$ cat src/rtl/conv3x3_pkg.sv
// Shared encodings and width helpers for the 3x3 neighbourhood filter.
// Imported by the kernel and the top level.
package conv3x3_pkg;

    typedef enum logic [1:0] {
        MODE_GAUSS   = 2'd0,
        MODE_BYPASS  = 2'd1,
        MODE_SHARPEN = 2'd2,
        MODE_RSVD    = 2'd3
    } mode_e;

    typedef enum logic {
        RUN   = 1'b0,
        FLUSH = 1'b1
    } state_e;

    localparam int DEF_DATA_W = 8;
    localparam int ACC_W      = DEF_DATA_W + 4;

    // Accumulator width for a given sample width (16x gain needs 4 bits).
    function automatic int acc_width(input int dw);
        return dw + 4;
    endfunction

endpackage

$ cat src/rtl/conv3x3_kernel.sv
// Single-channel 3x3 kernel: Gaussian, bypass or clamped sharpen.
// Purely combinational; the top level registers the result.
module conv3x3_kernel
    import conv3x3_pkg::*;
#(
    parameter int DATA_W = 8
) (
    input  logic [DATA_W-1:0] i_nw,
    input  logic [DATA_W-1:0] i_n,
    input  logic [DATA_W-1:0] i_ne,
    input  logic [DATA_W-1:0] i_w,
    input  logic [DATA_W-1:0] i_c,
    input  logic [DATA_W-1:0] i_e,
    input  logic [DATA_W-1:0] i_sw,
    input  logic [DATA_W-1:0] i_s,
    input  logic [DATA_W-1:0] i_se,
    input  logic [1:0]        i_mode,
    output logic [DATA_W-1:0] o_pix
);

    localparam int AW = acc_width(DATA_W);

    logic [AW-1:0]     w_gsum;
    logic [AW-1:0]     w_grnd;
    logic [AW-1:0]     w_sraw;
    logic [DATA_W-1:0] w_sclip;

    // Both filter sums; sharpen wraps in AW bits and is read as signed
    always_comb begin
        w_gsum = AW'(i_nw) + AW'(i_ne) + AW'(i_sw) + AW'(i_se)
               + ((AW'(i_n) + AW'(i_s) + AW'(i_w) + AW'(i_e)) << 1)
               + (AW'(i_c) << 2);
        w_grnd = w_gsum + AW'(8);
        w_sraw = AW'(5) * AW'(i_c)
               - AW'(i_n) - AW'(i_s) - AW'(i_w) - AW'(i_e);
        if (w_sraw[AW-1]) begin
            w_sclip = '0;
        end else if (|w_sraw[AW-2:DATA_W]) begin
            w_sclip = '1;
        end else begin
            w_sclip = w_sraw[DATA_W-1:0];
        end
    end

    // Mode select; the reserved encoding behaves as bypass
    always_comb begin
        o_pix = i_c;
        case (mode_e'(i_mode))
            MODE_GAUSS:   o_pix = w_grnd[AW-1:4];
            MODE_SHARPEN: o_pix = w_sclip;
            default:      o_pix = i_c;
        endcase
    end

endmodule

$ cat src/rtl/matrix_conv3x3.sv
// 3x3 neighbourhood filter: column window, line counter, flush FSM,
// per-line mode latch and registered output.
module matrix_conv3x3
    import conv3x3_pkg::*;
#(
    parameter int DATA_W    = 8,
    parameter int CHANNELS  = 1,
    parameter int PIC_WIDTH = 250
) (
    input  logic                       clk,
    input  logic                       rst_n,
    input  logic                       valid_in,
    output logic                       ready_in,
    input  logic [1:0]                 mode,
    input  logic [CHANNELS*DATA_W-1:0] din1,
    input  logic [CHANNELS*DATA_W-1:0] din2,
    input  logic [CHANNELS*DATA_W-1:0] din3,
    output logic                       valid_out,
    output logic [CHANNELS*DATA_W-1:0] dout
);

    localparam int PW = CHANNELS * DATA_W;
    localparam int CW = $clog2(PIC_WIDTH);
    localparam logic [CW-1:0] LAST = CW'(PIC_WIDTH - 1);

    state_e             r_state;
    state_e             w_state_nxt;
    logic [CW-1:0]      r_cnt;
    logic [2:0][PW-1:0] r_col0;
    logic [2:0][PW-1:0] r_col1;
    logic [2:0][PW-1:0] r_col2;
    logic [1:0]         r_mode;
    logic               r_req;
    logic               r_left;
    logic               r_valid;
    logic [PW-1:0]      r_dout;

    logic               w_accept;
    logic               w_flush;
    logic               w_last;
    logic [2:0][PW-1:0] w_west;
    logic [PW-1:0]      w_pix;

    assign ready_in  = (r_state != FLUSH);
    assign w_accept  = valid_in && ready_in;
    assign w_flush   = (r_state == FLUSH);
    assign w_last    = (r_cnt == LAST);
    assign valid_out = r_valid;
    assign dout      = r_dout;

    // Left edge: the centre column stands in for the missing west column
    assign w_west = r_left ? r_col1 : r_col2;

    // State register
    always_ff @(posedge clk or negedge rst_n) begin
        if (!rst_n) begin
            r_state <= RUN;
        end else begin
            r_state <= w_state_nxt;
        end
    end

    // Next state: last column of a line forces one flush cycle
    always_comb begin
        w_state_nxt = r_state;
        case (r_state)
            RUN:     if (w_accept && w_last) w_state_nxt = FLUSH;
            FLUSH:   w_state_nxt = RUN;
            default: w_state_nxt = RUN;
        endcase
    end

    // Window shift, column count, mode latch and output request
    always_ff @(posedge clk or negedge rst_n) begin
        if (!rst_n) begin
            r_col0 <= '0;
            r_col1 <= '0;
            r_col2 <= '0;
            r_cnt  <= '0;
            r_mode <= 2'd0;
            r_req  <= 1'b0;
            r_left <= 1'b0;
        end else if (w_accept) begin
            r_col0 <= {din3, din2, din1};
            r_col1 <= r_col0;
            r_col2 <= r_col1;
            r_cnt  <= w_last ? '0 : r_cnt + 1'b1;
            if (r_cnt == '0) begin
                r_mode <= mode;
            end
            r_req  <= (r_cnt != '0);
            r_left <= (r_cnt == CW'(1));
        end else if (w_flush) begin
            // col0 held so the last centre sees itself as its east neighbour
            r_col1 <= r_col0;
            r_col2 <= r_col1;
            r_req  <= 1'b1;
            r_left <= 1'b0;
        end else begin
            r_req  <= 1'b0;
        end
    end

    for (genvar g = 0; g < CHANNELS; g++) begin : g_ch
        conv3x3_kernel #(
            .DATA_W (DATA_W)
        ) u_kernel (
            .i_nw   (w_west[0][g*DATA_W +: DATA_W]),
            .i_n    (r_col1[0][g*DATA_W +: DATA_W]),
            .i_ne   (r_col0[0][g*DATA_W +: DATA_W]),
            .i_w    (w_west[1][g*DATA_W +: DATA_W]),
            .i_c    (r_col1[1][g*DATA_W +: DATA_W]),
            .i_e    (r_col0[1][g*DATA_W +: DATA_W]),
            .i_sw   (w_west[2][g*DATA_W +: DATA_W]),
            .i_s    (r_col1[2][g*DATA_W +: DATA_W]),
            .i_se   (r_col0[2][g*DATA_W +: DATA_W]),
            .i_mode (r_mode),
            .o_pix  (w_pix[g*DATA_W +: DATA_W])
        );
    end

    // Output register: one valid pulse per requested centre
    always_ff @(posedge clk or negedge rst_n) begin
        if (!rst_n) begin
            r_valid <= 1'b0;
            r_dout  <= '0;
        end else begin
            r_valid <= r_req;
            if (r_req) begin
                r_dout <= w_pix;
            end
        end
    end

endmodule

$ cat config.mk
export PLATFORM = asap7
export DESIGN_NAME = matrix_conv3x3
export DESIGN_NICKNAME = d
export VERILOG_FILES = /design/src/rtl/conv3x3_pkg.sv /design/src/rtl/conv3x3_kernel.sv /design/src/rtl/matrix_conv3x3.sv
export SDC_FILE = /design/constraint.sdc
export NUM_CORES = 1
export LEC_CHECK = 0
export BUFFER_PORTS_ARGS = -buffer_cell BUFx2_ASAP7_75t_R
export CAP_MARGIN = 30
export CORE_ASPECT_RATIO = 1.4
export CORE_UTILIZATION = 35
export CORNER = BC
export DETAILED_ROUTE_END_ITERATION = 7
export GPL_TIMING_DRIVEN = 1
export HOLD_SLACK_MARGIN = 8.0
export PLACE_DENSITY = 0.6
export SYNTH_ARGS = -nofsm -noshare
export SYNTH_HDL_FRONTEND = slang
export SYNTH_SLANG_ARGS = --single-unit
$ cat constraint.sdc
# times in ps, capacitances in fF
create_clock -name clk -period 1935 [get_ports clk]
set_clock_uncertainty 15 [all_clocks]
set_input_delay 96.75 -clock clk [delete_from_list [all_inputs] [get_ports clk]]
set_output_delay 96.75 -clock clk [all_outputs]
set_load 2 [all_outputs]
=== Yosys cells after proc, flatten, opt, wreduce, memory -nomap -nowiden ===
Index checks and enable logic that the tools add are counted.

* Reductions and logical operators: 8
* Muxes and demuxes: 15
* Equal/unequal tests: 3
* Add/sub/neg operators: 14
* $mul: 1
* Bitwise gates (word level): 1

{| class="wikitable"
|+ Operator list
! operator !! count
|-
| $mux 24 || 5
|-
| $sub 12x8->12 || 3
|-
| $add 12x8->12 || 2
|-
| $mux 8 || 3
|-
| $add 11x8->11 || 2
|-
| $add 8x8->9 || 2
|-
| $pmux 8 s2 || 1
|-
| $add 12x10->12 || 1
|-
| $add 12x12->12 || 1
|-
| $add 12x4->12 const B || 1
|-
| $sub 11x8->12 || 1
|-
| $mul 3x8->11 const A || 1
|-
| $add 8x1->8 const B || 1
|-
| $eq 8x1->1 const B || 1
|-
| $eq 8x8->1 const B || 1
|-
| $logic_not 8->1 || 1
|-
| $reduce_bool 8->1 || 1
|-
| $mux 1 || 5
|-
| $reduce_or 3->1 || 1
|-
| $eq 2x2->1 const B || 1
|-
| $logic_and 1x1->1 || 2
|-
| $logic_not 2->1 || 1
|-
| $pmux 1 s2 || 1
|-
| $reduce_and 2->1 || 1
|-
| other kinds (2) || 2
|}

* Register bits after elaboration: 94
* Output and inout port bits: 10
* Logic and storage cells: 58

=== Logic depth before layout (Yosys ltp) ===
Gate-level depths: netlist of run 1.

* Depth in word-level cells: 9
* Gate-level depth with buffers: 27
* Depth with buffers taken out: 25

=== Hierarchy ===
A second synthesis of run 1 with hierarchy kept.

* Cell total of the unflattened synthesis: 792
* Area, all modules: 105.603 um2

{| class="wikitable"
|+ Modules (own cells, without submodules)
! module !! sequential area each (um2) !! area each (um2) !! times used !! cells each
|-
| matrix_conv3x3 || 35.634 || 64.327 || 1 || 440
|-
| conv3x3_kernel || 0.000 || 41.276 || 1 || 352
|}

=== Worst setup path before layout of run 1 ===
OpenSTA, ideal clock, no wires.

* Kind: flip-flop to flip-flop
* Start point: register r_left
* End point: register r_dout[7], in the netlist dout[7]
* Arrival: 676.2 ps
* Cell stages (with the launch flop): 27
* Setup time: 14.7 ps
* Required time: 1905.3 ps
* Period minus slack after synthesis: 705.9 ps
* Path slack: 1229.1 ps
* Cells stage by stage: DFFASRHQNx1 > BUFx2 > BUFx2 > BUFx2 > OA21x2 > FAx1 > FAx1 > FAx1 > FAx1 > INVx1 > FAx1 > INVx1 > FAx1 > FAx1 > INVx1 > FAx1 > FAx1 > INVx1 > MAJx2 > AO22x1 > XNOR2x2 > OA211x2 > BUFx3 > AO21x1 > OA211x2 > AOI22x1 > OA31x2

* Longest elaborated chain between the ends: 8
* Elaborated cells between the ends (all ways): 15

{| class="wikitable"
|+ Ends and longest elaborated chain
! what !! line !! text
|-
| start: declaration || matrix_conv3x3.sv:34 || <nowiki>logic r_left;</nowiki>
|-
| start signal: assignment || matrix_conv3x3.sv:92 || <nowiki>r_left <= (r_cnt == CW'(1));</nowiki>
|-
| $mux 24 (*) || matrix_conv3x3.sv:52 || <nowiki>assign w_west = r_left ? r_col1 : r_col2;</nowiki>
|-
| $add 8x8->9 || conv3x3_kernel.sv:30 || <nowiki>w_gsum = AW'(i_nw) + AW'(i_ne) + AW'(i_sw) + AW'(i_se)</nowiki>
|-
| $add 12x8->12 (2 in a row) || conv3x3_kernel.sv:30 ||
|-
| $add 12x12->12 || conv3x3_kernel.sv:31 || <nowiki>+ ((AW'(i_n) + AW'(i_s) + AW'(i_w) + AW'(i_e)) << 1)</nowiki>
|-
| $add 12x10->12 || conv3x3_kernel.sv:32 || <nowiki>+ (AW'(i_c) << 2);</nowiki>
|-
| $add 12x4->12 || conv3x3_kernel.sv:33 || <nowiki>w_grnd = w_gsum + AW'(8);</nowiki>
|-
| $pmux 8 s2 (*) || conv3x3_kernel.sv:48 || <nowiki>case (mode_e'(i_mode))</nowiki>
|-
| end signal: assignment || matrix_conv3x3.sv:130 || <nowiki>r_dout <= w_pix;</nowiki>
|-
| end: declaration || matrix_conv3x3.sv:36 || <nowiki>logic [PW-1:0] r_dout;</nowiki>
|}

Every way passes the cells marked *; elsewhere a longest branch is shown, timed or not.
A chain may end at the register's enable or synchronous reset.

=== Final worst setup path of run 1 ===
Same ends and word-level chain as after synthesis.

==> results of run 1 <==
[layout make-up]
cell class              instances  area share [%]
tie cells                      94            3.57
inverters                     127            4.82
clock inverters                 6           0.810
multi-input cells             487            52.2
well taps                     150            3.80
clock buffers                  10           0.949
flip-flops and latches         94            30.9
repair buffers                 42            2.91
[per-layer routing]
metal	GRT usage, %	routed length (um)	vias up
M3	15.7	1140	287
M2	15.6	776	3850
M4	1.42	151	29
M6	0	0	2
M1	-	-	2327
M7	0	1	-
M5	1.77	39	2
[worst max path at each step]
stage	from	endpoint	slack (ps)	depth (start not counted)
final	r_left	dout[7]	1185	23
after global routing	r_left	dout[7]	1152	23
after CTS	r_left	dout[7]	1189	23
after detailed placement	r_left	dout[7]	1193	23
after global placement	r_left	dout[7]	1196	23
after floorplan	r_left	dout[7]	1229	26
[state kept, by name, indices dropped and copies added, names as in the netlist]
| name | flops |
|---|---|
| valid_out | 1 |
| r_cnt | 8 |
| r_col2 | 24 |
| dout | 8 |
| r_state | 1 |
| r_col1 | 24 |
| r_req | 1 |
| r_col0 | 24 |
| r_mode | 2 |
| r_left | 1 |
[metrics by stage]
| step | setup WS, ps | cells | hold WS [ps] | area, um^2 | utilization [%] |
|---|---|---|---|---|---|
| after floorplan | 1229 | 831 | 22.2 | 108 | - |
| after global placement | 1196 | 993 | 23.8 | 113 | 38.5 |
| after detailed placement | 1193 | 993 | 24.1 | 113 | 38.5 |
| after CTS | 1189 | 1009 | 24.3 | 115 | 39.2 |
| after global routing | 1152 | 1010 | 25.8 | 115 | 39.3 |
| final | 1185 | 1010 | 23.8 | 115 | 39.3 |
[cells in the final DEF, fill, tap and decap left out, types with 2 or more instances in the layout]
| cell | Yosys | final |
|---|---|---|
| AND2x2_ASAP7_75t_R | 28 | 28 |
| OA21x2_ASAP7_75t_R | 70 | 70 |
| MAJx2_ASAP7_75t_R | 21 | 21 |
| NAND2x1_ASAP7_75t_R | 63 | 63 |
| OA211x2_ASAP7_75t_R | 8 | 8 |
| XNOR2x1_ASAP7_75t_R | 3 | 3 |
| XNOR2x2_ASAP7_75t_R | 36 | 36 |
| OAI21x1_ASAP7_75t_R | 5 | 5 |
| DFFASRHQNx1_ASAP7_75t_R | 94 | 94 |
| AND3x1_ASAP7_75t_R | 27 | 27 |
| AO22x1_ASAP7_75t_R | 3 | 3 |
| AO21x1_ASAP7_75t_R | 61 | 61 |
| TIEHIx1_ASAP7_75t_R | 1 | 94 |
| AO221x1_ASAP7_75t_R | 3 | 3 |
| NOR2x1_ASAP7_75t_R | 13 | 13 |
| OR3x1_ASAP7_75t_R | 9 | 9 |
| XOR2x2_ASAP7_75t_R | 16 | 16 |
| FAx1_ASAP7_75t_R | 79 | 79 |
| BUFx4_ASAP7_75t_R | 0 | 9 |
| OA22x2_ASAP7_75t_R | 6 | 6 |
| AOI22x1_ASAP7_75t_R | 3 | 3 |
| BUFx3_ASAP7_75t_R | 1 | 3 |
| AOI21x1_ASAP7_75t_R | 8 | 8 |
| OR2x2_ASAP7_75t_R | 9 | 9 |
| OR5x1_ASAP7_75t_R | 2 | 2 |
| INVx1_ASAP7_75t_R | 127 | 127 |
| CKINVDCx5p33_ASAP7_75t_R | 0 | 2 |
| INVx3_ASAP7_75t_R | 0 | 4 |
| OR4x1_ASAP7_75t_R | 4 | 4 |
| BUFx2_ASAP7_75t_R | 28 | 38 |
[worst max-delay path, delay by kind of cell (launching register included)]
kind                     cells  cell delay (ps)
adder cells (fa/ha/maj)     12              456
buffers and inverters        5               95
flip-flops                   1               45
AND/OR/NAND/NOR              3               67
AO/OA/AOI/OAI                3               50
[cell families (layout without fill, tap and decap cells)]
family / after synthesis / in the layout / synth area share, %
other: 1 / 94 / 0.0422
flip-flops: 94 / 94 / 34.4
XOR/XNOR: 55 / 55 / 8.56
AO/OA/AOI/OAI: 173 / 173 / 17.6
AND/OR/NAND/NOR: 159 / 159 / 13.7
buffers and inverters: 156 / 185 / 7.42
adder cells (fa/ha/maj): 100 / 100 / 18.2
==> results.txt, run 1 <==
----------------------------------------------------
[Placed design]
  Detailed placement HPWL ... 1630 um
  Final estimated routing congestion in global placement ... 0.580
  Port-buffer cells ... 38

[Detailed routing]
  Remaining number of nets flagged by the antenna check after routing ... 0
  Routed len/inst ... 2.09 um
  Post-route DRC violation count ... 0
  Vias after detailed routing ... 6,497
  Ratio of routed vias to standard cells ... 6.43
  Post-detailed-routing wire length ... 2110 um
  Initial DRC count ... 160
  Router iterations before antenna repair ... 4

[Run status]
  Result of the run ... complete, no violations

[Setup path]
  Flop2flop setup slack ... 1185 ps
  Startpoint type of the worst setup path ... flip-flop
  Arrival time at the worst endpoint ... 774 ps
  Critical Path Fanout Max ... 38
  Category of the most critical setup path ... flip-flop to flip-flop
  Slowest cell on the critical path ... FAx1_ASAP7_75t_R
  CP cell instances ... BUFx3 > AND2x2 > AO21x1 > INVx1 > FAx1 > NOR2x1 > FAx1 > INVx1 > FAx1 > INVx1 > FAx1 > INVx1 > FAx1 > FAx1 > FAx1 > FAx1 > FAx1 > MAJx2 > MAJx2 > MAJx2 > OR2x2 > AOI21x1 > OA31x2
  R2r startpoint ... r_left
  Endpoint kind of the worst setup timing path ... flip-flop
  Cell repeated most along the worst path ... FAx1_ASAP7_75t_R
  Reg2Reg Depth ... 23
  Reg-to-reg critical path endpoint ... dout[7]
  Crit path largest cell delay ... 64 ps
  Worst Path Required ... 1959 ps

[Timing]
  Min cycle time layout ... 750 ps
  Highest attainable clock frequency ... 1330 MHz
  Slew at the pin with the worst max-slew slack ... 214 ps
  Setup repair after global routing missed its margin ... no
  Headroom to the max-slew limit ... 33.0%
  Final number of max-transition violations ... 0
  Final worst-path cycle share ... 38.8%
  Final setup fails ... 0
  Fin Setup TNS ... 0 ps
  Final Hold Violating Endpoints ... 0

[Synth]
  Post-Synthesis Mean Instance Area ... 0.140 um^2
  Largest area contributor in the netlist ... DFFASRHQNx1_ASAP7_75t_R
  Area of the mapped netlist ... 104 um^2
  Total of flip-flops plus latches after synthesis ... 94
  Yosys warning total ... 1
  Distinct cells, synth ... 37
  Most area-consuming cells after synthesis ... DFFASRHQNx1_ASAP7_75t_R 34%, FAx1_ASAP7_75t_R 16%, OA21x2_ASAP7_75t_R 6.9%, XNOR2x2_ASAP7_75t_R 5.6%, INVx1_ASAP7_75t_R 5.4%
  Async set-reset flop share out of synthesis ... 100%
  Sequential fraction of the synthesis area ... 34.4%
  Most repeated cell in the gate-level netlist after synthesis ... INVx1_ASAP7_75t_R
  Gate Count Post-Synth ... 738
  Predominant post-synthesis flop cell ... DFFASRHQNx1_ASAP7_75t_R
  Post-synth top cells ... 127 x INVx1_ASAP7_75t_R, 94 x DFFASRHQNx1_ASAP7_75t_R, 79 x FAx1_ASAP7_75t_R
  Fraction of synthesized cell area taken by the top area cell type ... 34.4%

[Clocking]
  CTS tree ... done
  Maximum number of buffers from clock root to sink ... 2
  Hold bufs inserted after CTS ... 0
  Buffer type at the clock tree root ... BUFx4_ASAP7_75t_R
  Skew-Pair Late Insertion Delay ... 51 ps
  Clk sink count ... 94
  Resized cells post-CTS ... 0
  Clock buffer count from CTS ... 9
  H-tree level count ... 3
  Clock-pin slew reported for the worst setup and hold paths after clock tree synthesis ... 23 ps
  Number of buffers added for setup after CTS ... 0

[Hold path]
  Type of the worst min-delay path ... flip-flop to flip-flop
  Hold-critical path endpoint ... dout[3]
  Worst hold path stage count ... 1
  Startpoint of the tightest hold check path ... dout[3]

[Floorplan]
  Floorplan die height ... 22.4 um
  Number of standard-cell rows in the floorplan ... 75
  Floorplan die area ... 370 um^2
  Placeable core region ... 293 um^2
  Die Wd ... 16.5 um
  Starting utilization of the core area ... 35.3%
  Number of top-level pins ... 39

[Layout]
  Final-layout fill cell count ... 1,497
  Sequential cell area ... 35.6 um^2
  Final layout net count ... 963
  Multi-input gate area ... 60.2 um^2
  Area Overhead vs Synth ... 11.3%
  Ant diodes ... 0
  Layout cell share with drive strength beyond 1 ... 30.0%

[Run]
  # Max-Cap Violations ... 0

[Global route]
  Overall global routing resource usage ... 7.12%
  Via count of the first global-routing pass ... 6,097
  Global route overflow ... 0
  Wire length of the first global-routing pass ... 3310 um
  Maximum number of pins on one net before global-route repair ... 63

----------------------------------------------------
Power of run 1 is left out: the tool's default activity adds up to more than one toggle a clock period on the data nets, which glitch-free logic cannot reach.
==> run 2, diff against run 1 <==
- PLACE_DENSITY: 0.6 -> 0.61
- clock period: 1935 -> 640 ps (I/O delays scaled with it)
==> run 2 against run 1 <==
The run now ends with negative setup slack unresolved; design area increased by 11%; register-to-register slack got worse by 1200 ps; worst hold slack lost 13 ps; critical path depth is 2 higher; flip-flop and latch count unchanged; wire length is 3.0% higher; fmax increased by 9.7%; clock-buffer cell count unchanged; global-route usage up 0.34 points; setup slack worse by 1200 ps; core utilization is 4.4 points higher; critical endpoint is now dout[6]; highest routed layer is now M5.
==> results.txt, run 2 (synthesized netlist as in run 1, its figures left out) <==
----------------------------------------------------
[Timing]
  Min cycle time layout ... 684 ps (-66.4 ps)
  Final worst-path cycle share ... 107% (+68 points)
  Headroom to the max-slew limit ... 36.6% (+3.6 points)
  Final Hold Violating Endpoints ... 0 (unchanged)
  Final setup fails ... 8 (+8)
  Highest attainable clock frequency ... 1460 MHz (+9.7%)
  Setup repair after global routing missed its margin ... yes
  Slew at the pin with the worst max-slew slack ... 203 ps (-11.4 ps)
  Final worst-path setup slack ... -44.0 ps (-1229 ps)
  Fin Setup TNS ... -206 ps (-206 ps)
  Final number of max-transition violations ... 0 (unchanged)

[Clocking]
  CTS tree ... done
  Clock buffer count from CTS ... 9 (unchanged)
  Clk sink count ... 94 (unchanged)
  H-tree level count ... 3 (unchanged)
  Maximum number of buffers from clock root to sink ... 2 (unchanged)
  Clock-pin slew reported for the worst setup and hold paths after clock tree synthesis ... 22 ps (about the same)
  Buffer type at the clock tree root ... BUFx4_ASAP7_75t_R
  Skew-Pair Late Insertion Delay ... 51 ps (about the same)

[Layout]
  Area Overhead vs Synth ... 23.7%
  Final-layout fill cell count ... 1,533 (+2.4%)
  Leading cell type in the layout, fill and taps excluded ... BUFx2_ASAP7_75t_R
  Ant diodes ... 0 (unchanged)
  Largest registers ranked by flip-flop count ... r_col0: 24 flops, r_col1: 24 flops, r_col2: 24 flops
  Final layout net count ... 1,115 (+16%)
  Area of all placed cells without fillers ... 128 um^2 (+11%)
  Most used cells in the layout excluding fill and tap cells ... 125 x BUFx2_ASAP7_75t_R, 124 x INVx1_ASAP7_75t_R, 94 x DFFASRHQNx1_ASAP7_75t_R, 94 x TIEHIx1_ASAP7_75t_R, 79 x FAx1_ASAP7_75t_R
  Layout cell share with drive strength beyond 1 ... 41.0% (+11 points)

[Detailed routing]
  Post-route DRC violation count ... 0 (unchanged)
  Initial DRC count ... 120 (-25%)
  Routed len/inst ... 1.87 um (-10%)
  Router iterations before antenna repair ... 4 (unchanged)
  Ratio of routed vias to standard cells ... 6.12 (-4.9%)
  Remaining number of nets flagged by the antenna check after routing ... 0 (unchanged)
  Post-detailed-routing wire length ... 2170 um (+3.0%)
  Vias after detailed routing ... 7,109 (+9.4%)

[Floorplan]
  Starting utilization of the core area ... 35.3% (unchanged)
  Number of top-level pins ... 39 (unchanged)
  Floorplan die area ... 370 um^2 (unchanged)
  Number of standard-cell rows in the floorplan ... 75 (unchanged)
  Placeable core region ... 293 um^2 (unchanged)
  Die Wd ... 16.5 um (unchanged)
  Floorplan die height ... 22.4 um (unchanged)

[Hold path]
  Type of the worst min-delay path ... input pin to flip-flop

[Setup path]
  Critical Path Fanout Max ... 3 (-92%)
  Category of the most critical setup path ... flip-flop to flip-flop
  Startpoint type of the worst setup path ... flip-flop
  Arrival time at the worst endpoint ... 709 ps (-66 ps)
  Worst Path Required ... 665 ps (-1294 ps)
  Endpoint kind of the worst setup timing path ... flip-flop

[Placed design]
  Worst slack at placement ... -50.9 ps (-1244 ps)
  Port-buffer cells ... 38 (unchanged)
  Post-placement cell area ... 119 um^2 (+5.2%)
  Final estimated routing congestion in global placement ... 0.564 (-2.8%)
  Detailed placement HPWL ... 1680 um (+3.2%)

[Run status]
  Result of the run ... finished, violations left
  Violated checks ... negative setup slack

[Global route]
  Via count of the first global-routing pass ... 6,806 (+12%)
  Overall global routing resource usage ... 7.46% (+0.34 points)
  Wire length of the first global-routing pass ... 3480 um (+5.4%)
  Maximum number of pins on one net before global-route repair ... 58 (-7.9%)
  Global route overflow ... 0 (unchanged)

[Run]
  # Max-Cap Violations ... 0 (unchanged)

----------------------------------------------------
==> run 2: changes by cell type in the layout (fill, tap and decap cells not counted), sizes merged <==
cell and delta:
INV -1, CKINVDC +1, BUF +152
==> run 2: layer usage <==
metal  share of wire (%)  global-route usage [%]  up-vias  routed length, um
M5                   1.7                    1.75        0                 37
M2                    36                    16.0     4169                782
M1                     -                       -     2629                  -
M7                     0                       0        -                  0
M6                     0                       0        0                  0
M3                    56                    16.7      283               1210
M4                   6.6                    1.63       28                143
==> run 2: through the flow <==
| step | cells | hold slack [ps] | utilization [%] |
|---|---|---|---|
| global placement | 1054 | 23.7 | 40.4 |
| global route | 1162 | 8.05 | 43.7 |
| floorplan | 831 | 0.0965 | - |
| finish | 1162 | 11.2 | 43.7 |
| CTS | 1157 | 8.05 | 43.5 |
| detailed placement | 1055 | 23.9 | 40.5 |
==> run 2: area by class of cell <==
class / instances / area, um^2 / share of cell area (%)
clock buffers: 10 / 1.15 / 0.900
tie cells: 94 / 4.11 / 3.21
repair buffers: 194 / 15.7 / 12.2
multi-input cells: 487 / 60.3 / 47.1
well taps: 150 / 4.37 / 3.42
clock inverters: 6 / 1.22 / 0.956
inverters: 127 / 5.60 / 4.37
flip-flops and latches: 94 / 35.6 / 27.8
==> run 2: repair_timing <==
action / in CTS / in global routing
gates resized for setup: 3 / 7
hold endpoints to repair: 49 / 4
pin swaps: 14 / 11
hold buffers: 83 / 4
setup endpoints to repair: 8 / 8
setup buffers: 3 / 2
==> run 2: worst max-delay path: stages (launching register included) <==
cell	delay, ps
DFFASRHQNx1_ASAP7_75t_R	47
NOR2x1_ASAP7_75t_R	14
FAx1_ASAP7_75t_R	22
INVx1_ASAP7_75t_R	15
FAx1_ASAP7_75t_R	37
INVx1_ASAP7_75t_R	15
FAx1_ASAP7_75t_R	30
INVx1_ASAP7_75t_R	14
FAx1_ASAP7_75t_R	20
INVx1_ASAP7_75t_R	13
FAx1_ASAP7_75t_R	22
INVx1_ASAP7_75t_R	14
FAx1_ASAP7_75t_R	24
XOR2x2_ASAP7_75t_R	32
XNOR2x2_ASAP7_75t_R	26
FAx1_ASAP7_75t_R	42
FAx1_ASAP7_75t_R	54
FAx1_ASAP7_75t_R	59
BUFx3_ASAP7_75t_R	20
MAJx2_ASAP7_75t_R	20
MAJx2_ASAP7_75t_R	21
MAJx2_ASAP7_75t_R	21
MAJx2_ASAP7_75t_R	20
XNOR2x2_ASAP7_75t_R	22
XNOR2x1_ASAP7_75t_R	15
OA21x2_ASAP7_75t_R	16
==> run 2: worst paths after layout <==
kind                       cells after the start  slack [ps]        from         end
setup / recovery                              25         -44  r_col1[16]     dout[6]
hold / removal                                 5          11     din1[2]   r_col0[2]
setup reg to reg                              25         -44  r_col1[16]     dout[6]
hold reg to reg                                1          24     dout[3]     dout[3]
max in group asynchronous                      7         531       rst_n  r_col0[14]
min in group asynchronous                      5          18       rst_n   r_col0[1]
Power of run 2 is left out for the same reason.
==> run 3, diff against run 2 <==
- PLACE_DENSITY: 0.61 -> 0.59
==> run 3 against run 2 <==
The run still ends with negative setup slack unresolved; cell count rose by 0.34%; clock-buffer cell count fell by 1; sequential share of layout area hardly changed; fmax grew 0.74%; via count up 1.5%; global-route usage is 0.14 points higher; design area shrank 0.15%; largest cell class unchanged; non-clock buffer count increased by 4; critical endpoint unchanged; first-iteration DRC count increased by 43%; core utilization is 0.065 points lower; setup slack improved by 5.0 ps; critical path depth stayed put.
==> results.txt, run 3 (synthesized netlist as in run 1, its figures left out) <==
----------------------------------------------------
[Hold path]
  Startpoint of the tightest hold check path ... mode[1]
  Type of the worst min-delay path ... input pin to flip-flop
  Worst hold path stage count ... 5 (unchanged)
  Hold-critical path endpoint ... r_mode[1]

[Layout]
  Layout cell share with drive strength beyond 1 ... 41.2% (+0.23 points)
  Most used cells in the layout excluding fill and tap cells ... 126 x BUFx2_ASAP7_75t_R, 125 x INVx1_ASAP7_75t_R, 94 x DFFASRHQNx1_ASAP7_75t_R, 94 x TIEHIx1_ASAP7_75t_R, 79 x FAx1_ASAP7_75t_R
  Largest registers ranked by flip-flop count ... r_col0: 24 flops, r_col1: 24 flops, r_col2: 24 flops
  Area Overhead vs Synth ... 23.5%
  Final-layout fill cell count ... 1,573 (+2.6%)
  Final layout net count ... 1,119 (+0.36%)
  Area of all placed cells without fillers ... 128 um^2 (-0.15%)
  Ant diodes ... 0 (unchanged)
  Leading cell type in the layout, fill and taps excluded ... BUFx2_ASAP7_75t_R

[Detailed routing]
  Post-route DRC violation count ... 0 (unchanged)
  Vias after detailed routing ... 7,219 (+1.5%)
  Ratio of routed vias to standard cells ... 6.19 (+1.2%)
  Router iterations before antenna repair ... 4 (unchanged)
  Initial DRC count ... 171 (+43%)
  Routed len/inst ... 1.91 um (+2.1%)
  Remaining number of nets flagged by the antenna check after routing ... 0 (unchanged)
  Post-detailed-routing wire length ... 2230 um (+2.4%)

[Setup path]
  Reg-to-reg critical path endpoint ... dout[6]
  R2r startpoint ... r_col1[16]
  Reg2Reg Depth ... 25 (unchanged)
  Slowest cell on the critical path ... FAx1_ASAP7_75t_R
  Endpoint kind of the worst setup timing path ... flip-flop
  Arrival time at the worst endpoint ... 704 ps (-5 ps)
  Critical Path Fanout Max ... 3 (unchanged)
  Crit path largest cell delay ... 59 ps (about the same)
  Startpoint type of the worst setup path ... flip-flop
  Worst Path Required ... 665 ps (about the same)
  Cell repeated most along the worst path ... FAx1_ASAP7_75t_R
  Category of the most critical setup path ... flip-flop to flip-flop
  Flop2flop setup slack ... -39 ps (+5 ps)

[Clocking]
  Clk sink count ... 94 (unchanged)
  Clock buffer count from CTS ... 9 (unchanged)
  CTS tree ... done
  Skew-Pair Late Insertion Delay ... 53 ps (+2 ps)
  H-tree level count ... 3 (unchanged)
  Buffer type at the clock tree root ... BUFx4_ASAP7_75t_R
  Clock-pin slew reported for the worst setup and hold paths after clock tree synthesis ... 24 ps (about the same)
  Maximum number of buffers from clock root to sink ... 2 (unchanged)

[Timing]
  Final worst-path cycle share ... 106% (-0.78 points)
  Fin Setup TNS ... -186 ps (+19.8 ps)
  Final number of max-transition violations ... 0 (unchanged)
  Final setup fails ... 8 (unchanged)
  Final worst-path setup slack ... -39.0 ps (+5.02 ps)
  Min cycle time layout ... 679 ps (-5.02 ps)
  Hold WS ... 12.1 ps (+0.928 ps)
  Slew at the pin with the worst max-slew slack ... 205 ps (+2.12 ps)
  Final Hold Violating Endpoints ... 0 (unchanged)
  Headroom to the max-slew limit ... 35.9% (-0.66 points)
  Setup repair after global routing missed its margin ... yes
  Highest attainable clock frequency ... 1470 MHz (+0.74%)

[Floorplan]
  Starting utilization of the core area ... 35.3% (unchanged)
  Placeable core region ... 293 um^2 (unchanged)
  Number of top-level pins ... 39 (unchanged)
  Floorplan die area ... 370 um^2 (unchanged)
  Die Wd ... 16.5 um (unchanged)
  Number of standard-cell rows in the floorplan ... 75 (unchanged)
  Floorplan die height ... 22.4 um (unchanged)

[Placed design]
  Port-buffer cells ... 38 (unchanged)
  Post-placement cell area ... 118 um^2 (-0.47%)
  Detailed placement HPWL ... 1680 um (about the same)
  Final estimated routing congestion in global placement ... 0.562 (-0.23%)

[Global route]
  Wire length of the first global-routing pass ... 3540 um (+1.5%)
  Maximum number of pins on one net before global-route repair ... 56 (-3.4%)
  Global route overflow ... 0 (unchanged)
  Via count of the first global-routing pass ... 6,879 (+1.1%)
  Overall global routing resource usage ... 7.61% (+0.14 points)

[Run status]
  Violated checks ... negative setup slack
  Result of the run ... finished, violations left

[Run]
  # Max-Cap Violations ... 0 (unchanged)

----------------------------------------------------
==> run 3: worst max path at each step <==
| stage | start | endpoint | slack, ps |
|---|---|---|---|
| after floorplan | r_left | dout[7] | -44 |
| after global placement | r_col1[16] | dout[7] | -42 |
| after detailed placement | r_col1[16] | dout[7] | -49 |
| after CTS | r_col1[0] | dout[7] | -53 |
| after global routing | r_col1[16] | dout[7] | -62 |
| final | r_col1[16] | dout[6] | -39 |
==> run 3: cell type report <==
type	instances	area, um^2	area share (%)
multi-input combinational	487	60.4	47.2
sequential	94	35.6	27.9
timing repair buffer	198	15.8	12.3
inverter	127	5.58	4.37
tap	150	4.37	3.42
tie	94	4.11	3.22
clock inverter	7	1.08	0.844
clock buffer	9	0.919	0.718
==> run 3: what timing repair did <==
action | in CTS | in global routing
gates resized for setup | 8 | 4
endpoints found under the setup margin | 8 | 8
setup buffers | 7 | 5
endpoints found under the hold margin | 65 | 2
pin swaps | 26 | 29
hold buffers | 86 | 2
==> run 3: per-stage QoR <==
stage | utilization (%) | setup slack (ps) | std cells
finish | 43.6 | -39.0 | 1166
global route | 43.6 | -62.5 | 1166
CTS | 43.4 | -52.6 | 1161
detailed placement | 40.3 | -48.8 | 1052
global placement | 40.3 | -41.9 | 1052
floorplan | - | -44.1 | 831
==> run 3: critical path: cells and delay by family (launching register included) <==
| family | cells | cell delay (ps) |
|---|---|---|
| AO/OA/AOI/OAI | 1 | 16 |
| XOR/XNOR | 4 | 93 |
| adder cells (fa/ha/maj) | 13 | 389 |
| buffers and inverters | 6 | 91 |
| flip-flops | 1 | 47 |
| AND/OR/NAND/NOR | 1 | 14 |
==> run 3: per-layer routing <==
layer  vias to the layer above  routed length, um  part of all wire, %  track usage, %
M1                        2638                  -                    -               -
M2                        4265                791                   36            16.2
M3                         285               1240                   56            17.0
M4                          27                152                  6.8            1.55
M5                           2                 41                  1.8            2.03
M6                           2                  0                    0               0
M7                           -                  1                0.045               0
Power of run 3 is left out for the same reason.
